[config.mk]
export PLATFORM = asap7
export DESIGN_NAME = bist_scheduler
export DESIGN_NICKNAME = d
export VERILOG_FILES = /design/src/rtl/bist_scheduler.sv
export SDC_FILE = /design/constraint.sdc
export NUM_CORES = 1
export LEC_CHECK = 0
export ABC_AREA = 1
export ABC_CLOCK_PERIOD_IN_PS = 390
export BUFFER_PORTS_ARGS = -buffer_cell BUFx4_ASAP7_75t_R
export CORE_ASPECT_RATIO = 2
export CORE_MARGIN = 1.5
export CORE_UTILIZATION = 40
export CORNER = WC
export CTS_CLUSTER_DIAMETER = 40
export DETAILED_ROUTE_END_ITERATION = 10
export PLACE_DENSITY = 0.68
export SLEW_MARGIN = 30
export SYNTH_ARGS = -nofsm -noshare
export SYNTH_HDL_FRONTEND = slang
export SYNTH_SLANG_ARGS = --single-unit
[constraint.sdc]
# times in ps, capacitances in fF
create_clock -name clk -period 390 [get_ports clk]
set_input_delay 19.5 -clock clk [delete_from_list [all_inputs] [get_ports clk]]
set_output_delay 19.5 -clock clk [all_outputs]
set_load 3 [all_outputs]
[src/rtl/bist_scheduler.sv]
// Sequencer that time-shares one TPG/ORA/comparator datapath across NUM_CUT
// circuits-under-test, collecting a per-CUT fail bit and an overall verdict.
module bist_scheduler #(
  parameter int NUM_CUT = 4,
  parameter int NUM_PAT = 3
) (
  input  logic               clk,
  input  logic               rst,
  input  logic               start,
  input  logic               abort,
  input  logic [NUM_CUT-1:0] cut_mask,
  input  logic               result,
  output logic [((NUM_CUT > 1) ? $clog2(NUM_CUT) : 1)-1:0] cut_sel,
  output logic               init,
  output logic               en,
  output logic               compare,
  output logic               busy,
  output logic               done,
  output logic               pass_fail,
  output logic [NUM_CUT-1:0] fail_map
);

  localparam int SEL_W = (NUM_CUT > 1) ? $clog2(NUM_CUT) : 1;
  localparam int PAT_W = (NUM_PAT > 1) ? $clog2(NUM_PAT) : 1;
  localparam logic [SEL_W-1:0] LAST_SEL = SEL_W'(NUM_CUT - 1);
  localparam logic [PAT_W-1:0] LAST_PAT = PAT_W'(NUM_PAT - 1);

  typedef enum logic [2:0] {
    ST_IDLE    = 3'd0,
    ST_SELECT  = 3'd1,
    ST_INIT    = 3'd2,
    ST_RUN     = 3'd3,
    ST_COMPARE = 3'd4,
    ST_DONE    = 3'd5
  } state_t;

  state_t             state_r, state_nxt_s;
  logic [SEL_W-1:0]   cut_sel_r, cut_sel_nxt_s;
  logic [PAT_W-1:0]   pat_cnt_r, pat_cnt_nxt_s;
  logic [NUM_CUT-1:0] mask_r, mask_nxt_s;
  logic [NUM_CUT-1:0] fail_map_r, fail_map_nxt_s;
  logic               init_r, en_r, compare_r, busy_r, done_r, pass_fail_r;

  // Next-state and datapath-control decode; abort overrides every busy transition.
  always_comb begin
    state_nxt_s    = state_r;
    cut_sel_nxt_s  = cut_sel_r;
    pat_cnt_nxt_s  = pat_cnt_r;
    mask_nxt_s     = mask_r;
    fail_map_nxt_s = fail_map_r;
    case (state_r)
      ST_IDLE, ST_DONE: begin
        if (start) begin
          mask_nxt_s     = cut_mask;
          fail_map_nxt_s = {NUM_CUT{1'b0}};
          cut_sel_nxt_s  = {SEL_W{1'b0}};
          state_nxt_s    = ST_SELECT;
        end else begin
          state_nxt_s = state_r;
        end
      end
      ST_SELECT: begin
        if (abort) begin
          state_nxt_s = ST_IDLE;
        end else if (mask_r[cut_sel_r]) begin
          state_nxt_s = ST_INIT;
        end else if (cut_sel_r == LAST_SEL) begin
          state_nxt_s = ST_DONE;
        end else begin
          cut_sel_nxt_s = cut_sel_r + SEL_W'(1);
        end
      end
      ST_INIT: begin
        if (abort) begin
          state_nxt_s = ST_IDLE;
        end else begin
          pat_cnt_nxt_s = {PAT_W{1'b0}};
          state_nxt_s   = ST_RUN;
        end
      end
      ST_RUN: begin
        if (abort) begin
          state_nxt_s = ST_IDLE;
        end else begin
          pat_cnt_nxt_s = pat_cnt_r + PAT_W'(1);
          if (pat_cnt_r == LAST_PAT) begin
            state_nxt_s = ST_COMPARE;
          end else begin
            state_nxt_s = ST_RUN;
          end
        end
      end
      ST_COMPARE: begin
        if (abort) begin
          state_nxt_s = ST_IDLE;
        end else begin
          fail_map_nxt_s[cut_sel_r] = ~result;
          if (cut_sel_r == LAST_SEL) begin
            state_nxt_s = ST_DONE;
          end else begin
            cut_sel_nxt_s = cut_sel_r + SEL_W'(1);
            state_nxt_s   = ST_SELECT;
          end
        end
      end
      default: begin
        state_nxt_s = ST_IDLE;
      end
    endcase
  end

  // State, bookkeeping and strobes; strobes decode the next state so they track state_r exactly.
  always_ff @(posedge clk or posedge rst) begin
    if (rst) begin
      state_r     <= ST_IDLE;
      cut_sel_r   <= {SEL_W{1'b0}};
      pat_cnt_r   <= {PAT_W{1'b0}};
      mask_r      <= {NUM_CUT{1'b0}};
      fail_map_r  <= {NUM_CUT{1'b0}};
      init_r      <= 1'b0;
      en_r        <= 1'b0;
      compare_r   <= 1'b0;
      busy_r      <= 1'b0;
      done_r      <= 1'b0;
      pass_fail_r <= 1'b0;
    end else begin
      state_r     <= state_nxt_s;
      cut_sel_r   <= cut_sel_nxt_s;
      pat_cnt_r   <= pat_cnt_nxt_s;
      mask_r      <= mask_nxt_s;
      fail_map_r  <= fail_map_nxt_s;
      init_r      <= (state_nxt_s == ST_INIT);
      en_r        <= (state_nxt_s == ST_RUN);
      compare_r   <= (state_nxt_s == ST_COMPARE);
      busy_r      <= (state_nxt_s == ST_SELECT) || (state_nxt_s == ST_INIT) ||
                     (state_nxt_s == ST_RUN)    || (state_nxt_s == ST_COMPARE);
      done_r      <= (state_nxt_s == ST_DONE);
      pass_fail_r <= (state_nxt_s == ST_DONE) && (fail_map_nxt_s == {NUM_CUT{1'b0}});
    end
  end

  assign cut_sel   = cut_sel_r;
  assign init      = init_r;
  assign en        = en_r;
  assign compare   = compare_r;
  assign busy      = busy_r;
  assign done      = done_r;
  assign pass_fail = pass_fail_r;
  assign fail_map  = fail_map_r;

endmodule

# --- Word level (Yosys, flattened, before mapping) ---
# Cells that the tools add are included.
totals:
  memories: 0
  register_bits: 21
  rom_bits: 0
  elab_cells: 74
  mem_bits_rw: 0
  latchBits: 0
  in_bits: 9
  out_inout_bits: 12
classes:
  shift: 0
  order_cmp: 2
  bitwise_logic: 1
  n_reduce_logical: 13
  eq_ne: 18
  mul: 0
  n_mux: 27
  div: 0
  add_sub_neg: 2
ops:
  columns: ["cell", "count"]
  rows:
  - ["3-bit two-way mux", 8]
  - ["2-bit two-way mux", 8]
  - ["3-bit one-hot mux with 5 select lines", 1]
  - ["3-bit by 2-bit equality test with 1-bit output, second input constant", 4]
  - ["3-bit equality test, second input constant", 4]
  - ["2-bit != test, second input constant", 6]
  - ["4-bit two-way mux", 2]
  - ["4-bit one-hot mux with 2 select lines", 1]
  - ["3-bit by 1-bit equality test with 1-bit output, second input constant", 2]
  - ["2-bit one-hot mux with 3 select lines", 1]
  - ["5-bit AND reduction", 1]
  - ["2-bit by 1-bit adder with 2-bit output, second input constant", 2]
  - ["4-bit bitwise mux", 1]
  - ["2-bit equality test, second input constant", 2]
  - ["4-bit zero test", 1]
  - ["2-bit one-hot mux with 2 select lines", 1]
  - ["3-bit zero test", 1]
  - ["1-bit logical OR", 3]
  - ["2-bit by 3-bit < comparator with 1-bit output, second input constant", 1]
  - ["3-bit AND reduction", 1]
  - ["3-bit nonzero test", 1]
  - ["1-bit binary-select mux with 2-bit select", 1]
  - ["1-bit demux with 2-bit select", 1]
  - ["2-bit by 1-bit greater-or-equal comparator with 1-bit output, second input constant", 1]
  - ["6 further kinds", 8]

# --- Depth between registers and ports, before layout ---
# Gate-level depths: netlist of the first run.
depth:
  depth_word: 9
  ltp_mapped: 10
  mapped_depth_nobuf: 9

# --- Worst setup path before layout of the first run ---
# OpenSTA, ideal clock, no wires.
synth_path:
  path_kind: "register to register"
  start: "register state_r[2]"
  end: "register cut_sel_r[0], in the netlist cut_sel[0]"
  synth_period_minus_slack_ps: 393.4
  setup_time_ps: 37.7
  setup_slack_ps: -3.4
  required_time_ps: 352.3
  path_buffers: 0
  stages_incl_launch_ff: 8
  arrival_ps: 355.8
  path_cell_list: "DFFASRHQNx1 -> INVx4 -> NOR3x1 -> NAND2x1 -> NAND3x1 -> AOI21x1 -> NAND3x1 -> OAI21x1"
synth_via:
  elab_chain_len: 4
  word_cells_on_any_way: 12
  cone_classes: "7 x eq/ne; 1 x mux; 4 x reduce/logical"
synth_lines:
  columns: ["element", "line_no", "text"]
  rows:
  - ["start, declared", "37", "state_t state_r, state_nxt_s;"]
  - ["start signal, assigned", "127", "state_r <= state_nxt_s;"]
  - ["3-bit equality test or 3-bit zero test (tied branches)", "51", "case (state_r)"]
  - ["2-bit OR reduction", "51", null]
  - ["2-bit != test (no line) or 3-bit nonzero test (tied branches)", null, null]
  - ["5-bit AND reduction (no line)", null, null]
  - ["end signal, assigned", "116", "cut_sel_r <= {SEL_W{1'b0}};"]
  - ["end signal, assigned", "128", "cut_sel_r <= cut_sel_nxt_s;"]
  - ["end, declared", "38", "logic [SEL_W-1:0] cut_sel_r, cut_sel_nxt_s;"]
# Several ways; a longest one is shown, not always the timed one.
# A chain may end at the register's enable or synchronous reset.

# --- Final worst setup path of the first run ---
layout_path:
  start: "register state_r[0]"
  end: "register mask_r[3]"
layout_via:
  elab_chain_len: 3
  word_cells_on_any_way: 4
  cone_classes: "1 x eq/ne; 3 x reduce/logical"
layout_lines:
  columns: ["element", "line_no", "text"]
  rows:
  - ["3-bit equality test or 3-bit zero test (tied branches)", "51", null]
  - ["2-bit OR reduction *", "51", null]
  - ["2-bit AND reduction (no line) *", null, null]
  - ["end signal, assigned", "118", "mask_r <= {NUM_CUT{1'b0}};"]
  - ["end signal, assigned", "130", "mask_r <= mask_nxt_s;"]
  - ["end, declared", "40", "logic [NUM_CUT-1:0] mask_r, mask_nxt_s;"]
# Mark *: on every way between the ends. The rest lies on a longest branch, timed or not.

==> qor.csv, run 1 <==
metric,value,unit
seq_area_frac_synth,41.2,%
worst_ep_required_time,436,ps
rsz0062_at_grt,yes,
slew_violations,0,
grt_max_degree,13,
pre_cts_ws,-7.50,ps
ant_nets,0,
synth.distinct_cells,26,
synthesis.area,19.3,um^2
fillers,257,
synth_area_leaders,"DFFASRHQNx1 (41%), NOR2x1 (7.7%), NAND3x1 (6.6%)",
setup_viol,1,
critical_path_class,register to register,
stdcell_area,27.8,um^2
routedWlPerCell,1.33,um
grt_pass1_vias,1424,
yosysTopAreaCellShare,41.2,%
tightest_slew,141,ps
min_period,390,ps
vdd_ir_drop_max,0.00396,V
num_antenna_cells,0,
powerDensity,10000,nW/um^2
hp-class,primary input to register,
rows,35,
fin_crit_sh,100,%
first_iter_violations,23,
io_buffers,20,
die_x,7.92,um
whs,6.31,ps
synth_ff_type,DFFASRHQNx1,
relSlewSlack,56.0,%
drc,0,
vias,1357,
start_util,42.1,%
hpwl,318,um
cts_buffers,3,
cts_tree,done,
root_buffer,BUFx2,
syn-mean-instance-area,0.133,um^2
overflow,0,
area_delta_synth_final,43.7,%
final.setup.tns,-0.252,ps
drv_cap,0,
die_h,12.8,um
final_net_count,228,
design.core.area,45.9,um^2
placed_cell_area,25.1,um^2
ys_seq_elements,21,
worstPathArrival,436,ps
clkTransAtPathRegs,59,ps
synth_common_cells,"INVx1 (29), DFFASRHQNx1 (21), NOR2x1 (17)",
hold_viol,0,
grt_pass1_wl,619,um
finalWirelength,384,um
cts_sinks,21,
grt_usage,4.91,%
yosysWarningCount,1,
violations,negative setup slack,
clockBufferDepth,2,
cp_max_fo,6,
cts_max_level,1,
synthCells,145,
synth_top_area_cell,DFFASRHQNx1,
timing.final.ws_setup,-0.252,ps
p_leak,314,nW
ios,21,
vias_per_cell,4.71,
clock_latency,72,ps
die-area,102,um^2
finClkSkew,7.22,ps
status,finished with violations,
dr.pass1.iters,2,
gp_congestion,0.564,
synthMostInstantiatedCell,INVx1,
worst_setup_path_end_kind,register,
fmax,2560,MHz
crit_path_start_kind,register,
drive_gt1_share,41.3,%
postSynth.asyncResetShare,100,%
[path summary, 6_finish.rpt]
kind,from,end,slack [ps],cells after the start
hold / removal,cut_mask[1],mask_r[1]$_DFFE_PP0P_,6,3
max in group asynchronous,rst,mask_r[2]$_DFFE_PP0P_,258,4
min in group asynchronous,rst,state_r[0]$_DFF_PP0_,8,3
setup reg to reg,state_r[0]$_DFF_PP0_,mask_r[3]$_DFFE_PP0P_,-0.3,8
hold reg to reg,mask_r[3]$_DFFE_PP0P_,mask_r[3]$_DFFE_PP0P_,106,2
setup / recovery,state_r[0]$_DFF_PP0_,mask_r[3]$_DFFE_PP0P_,-0.3,8
[routing by layer]
| metal | vias to the layer above | part of all wire, % | wire [um] | global-route usage [%] |
|---|---|---|---|---|
| M6 | 0 | 0 | 0 | 0 |
| M4 | 16 | 7.0 | 27 | 1.65 |
| M1 | 561 | - | - | - |
| M5 | 0 | 2.9 | 11 | 1.63 |
| M2 | 730 | 26 | 99 | 7.36 |
| M7 | - | 0 | 0 | 0 |
| M3 | 50 | 64 | 245 | 12.5 |
[per-stage QoR]
step                      util (%)  instances  total power [mW]
final                         60.5        288             0.279
after global routing          60.5        288             0.290
after CTS                     57.9        281             0.262
after detailed placement      54.7        266             0.219
after global placement        54.7        266             0.216
after floorplan                  -        165             0.191
[logic make-up (layout without fill, tap and decap cells)]
kind of cell	Yosys count	after routing	synth area share, %
other	1	21	0.226
AOI/OAI and AO/OA	24	24	13.4
DFF	21	21	41.2
and+or+nand+nor	61	61	33.7
buffers and inverters	38	91	11.5
[power by group]
group          switching [mW]  internal, mW  total (mW)
clock network          0.0158        0.0146      0.0304
registers              0.0123        0.0601      0.0724
logic                  0.0984        0.0774       0.176
total                   0.126         0.152       0.279
[state kept, by name, indices dropped and copies added, names as in the netlist]
name / cells
state_r: 3
pass_fail: 1
mask_r: 4
busy: 1
compare: 1
init: 1
done: 1
en: 1
pat_cnt_r: 2
cut_sel: 2
fail_map: 4
[area by class of cell]
class | instances | area [um^2] | area share, %
inverter | 35 | 1.84 | 6.61
timing repair buffer | 52 | 4.80 | 17.3
tie | 21 | 0.919 | 3.31
tap | 70 | 2.04 | 7.35
sequential | 21 | 7.96 | 28.7
clock buffer | 4 | 0.423 | 1.52
multi-input combinational | 85 | 9.80 | 35.3
[placed cells by master, fill, tap and decap left out]
cell          n
NOR2x2        3
INVx5         1
INVx4         1
DFFASRHQNx1  21
NAND2x2       8
BUFx10        1
NOR2x1       15
BUFx3         9
NOR3x1        2
AO21x1        5
NAND3x2       2
AND3x1        4
AND4x2        1
INVx2         3
AOI21x1       6
TIEHIx1      21
OA21x2        4
INVx3         2
BUFx2        22
INVx8         1
NAND2x1      11
NAND3x1       6
BUFx4        20
INVx1        27
OR3x1         1
NOR3x2        1
BUFx6f        4
OAI21x1       8
AND2x2        7
AO32x1        1
[critical path: stages, from the launching register on]
cell,delay [ps]
DFFASRHQNx1,127
BUFx3,46
NOR2x2,20
NAND2x2,18
NAND2x1,29
NAND2x2,33
BUFx3,39
NAND2x1,15
OA21x2,35
[timing repair]
item,4_1_cts,5_1_grt
resized for setup,4,12
pin swaps,11,14
endpoints found under the hold margin,15,0
setup buffers,5,7
endpoints found under the setup margin,6,11
hold buffers,6,0
Power figures use the tool's default switching activity.
==> run 2, diff against run 1 <==
Settings changed: CORE_ASPECT_RATIO 2 to 0.7.
==> run 2 against run 1 <==
  * The run still ends with negative setup slack unresolved
  * Non-clock buffer count decreased by 4
  * Cell count decreased by 11%
  * Sequential power decreased by 2%
  * Hold slack got worse by 0.38 ps
  * Clock-buffer cell count unchanged
  * Critical endpoint is now cut_sel[1]$_DFFE_PP0P_
  * Global-route usage decreased by 0.15 points
  * Critical path depth unchanged
  * Utilization decreased by 4.0 points
  * Die area decreased by 1.8%
  * Critical path type unchanged
==> qor.csv, run 2 (synthesized netlist as in run 1, its figures left out) <==
metric,value,unit
status,finished with violations,
violations,negative setup slack,
reg2reg_depth,8,
worst_setup_path_end_kind,register,
drc,0,
grt_usage,4.76,%
hold_end,mask_r[1]$_DFFE_PP0P_,
cts_sinks,21,
die-area,99.7,um^2
dr.pass1.iters,2,
min_path_cells,3,
die_x,11.3,um
fin_crit_sh,101,%
powerDensity,10100,nW/um^2
cp_max_fo,6,
hpwl,288,um
hold_viol,0,
final_net_count,224,
design.core.area,46.8,um^2
cts_tree,done,
min_from,cut_mask[1],
finalWirelength,365,um
clockBufferDepth,2,
finalPower,267,uW
cts_buffers,3,
finClkSkew,7.51,ps
vias_per_cell,5.33,
first_iter_violations,20,
min_period,392,ps
placed_cell_area,24.2,um^2
ff2ff_setup_slack,-2,ps
slew_violations,0,
grt_max_degree,12,
clkTransAtPathRegs,58,ps
root_buffer,BUFx2,
grt_pass1_wl,608,um
p_leak,305,nW
io_buffers,20,
setup_viol,2,
worstReg2RegEnd,cut_sel[1]$_DFFE_PP0P_,
worstPathArrival,437,ps
cts_max_level,1,
crit_start,state_r[0]$_DFF_PP0_,
drive_gt1_share,40.7,%
num_antenna_cells,0,
relSlewSlack,55.4,%
hp-class,primary input to register,
routedWlPerCell,1.43,um
tightest_slew,143,ps
mostFrequentLayoutCells,"INVx1 (26), DFFASRHQNx1 (21), TIEHIx1 (21)",
area_delta_synth_final,37.0,%
start_util,41.3,%
grt_pass1_vias,1338,
ios,21,
timing.final.ws_setup,-2.16,ps
die_h,8.82,um
vdd_ir_drop_max,0.00387,V
clock_latency,71,ps
rows,21,
timing.rr.start,state_r[0]$_DFF_PP0_,
overflow,0,
fmax,2550,MHz
drv_cap,0,
fillers,258,
ant_nets,0,
final_common_cell,INVx1,
crit_path_start_kind,register,
gp_congestion,0.507,
rsz0062_at_grt,yes,
critical_path_class,register to register,
stdcell_area,26.5,um^2
worst_ep_required_time,435,ps
vias,1364,
## run 2: cell types whose count changed in the layout (fill, tap and decap cells not counted), sizes merged
cell  change
BUF       -4
## run 2: what timing repair did
action	CTS	global route
resized for setup	12	6
setup buffers	6	2
pin swaps	15	7
hold buffers	6	0
hold endpoints to repair	15	0
setup endpoints to repair	7	9
## run 2: worst max-delay path, cell delays in order (launching register included)
cell and delay (ps):
DFFASRHQNx1 129, INVx2 48, AND4x2 66, INVx2 14
NOR2x1 22, AOI21x1 29, INVx3 26, OAI21x1 20
OAI21x1 13
## run 2: worst max path at each step
stage	end	slack [ps]	cells past startpoint
2_1_floorplan	cut_sel[0]$_DFFE_PP0P_	-2	9
3_5_place_dp	cut_sel[0]$_DFFE_PP0P_	-6	9
5_1_grt	cut_sel[1]$_DFFE_PP0P_	-16	7
6_report	cut_sel[1]$_DFFE_PP0P_	-2	8
4_1_cts	cut_sel[0]$_DFFE_PP0P_	-3	8
3_3_place_gp	cut_sel[0]$_DFFE_PP0P_	-3	8
## run 2: where the power goes
part,switching (mW),total (mW),internal (mW)
logic,0.0973,0.173,0.0751
registers,0.0110,0.0711,0.0601
clock network,0.0152,0.0234,0.00815
## run 2: metrics by stage
step,hold WS (ps),cells,worst slack [ps],setup TNS [ps],util [%]
2_1_floorplan,30.1,165,-2.04,-4.09,-
3_3_place_gp,67.7,238,-2.95,-5.51,51.7
3_5_place_dp,68.1,238,-6.22,-12.1,51.7
4_1_cts,4.60,254,-3.27,-6.38,55.7
5_1_grt,0.980,256,-16.2,-64.4,56.5
6_report,5.94,256,-2.16,-4.14,56.5
## run 2: area by class of cell
cell class / instances / area, um^2 / share of cell area, %
clock buffers: 4 / 0.292 / 1.10
well taps: 42 / 1.22 / 4.63
inverters: 35 / 1.85 / 6.99
tie cells: 21 / 0.919 / 3.47
flip-flops and latches: 21 / 7.96 / 30.1
multi-input cells: 85 / 9.72 / 36.7
repair buffers: 48 / 4.51 / 17.0
## run 2: routing by layer
layer	GRT usage (%)	vias up	wire length [um]
M4	2.25	9	26
M6	0	0	0
M7	0	-	0
M1	-	554	-
M5	1.06	0	8
M2	10.4	755	151
M3	9.53	46	178
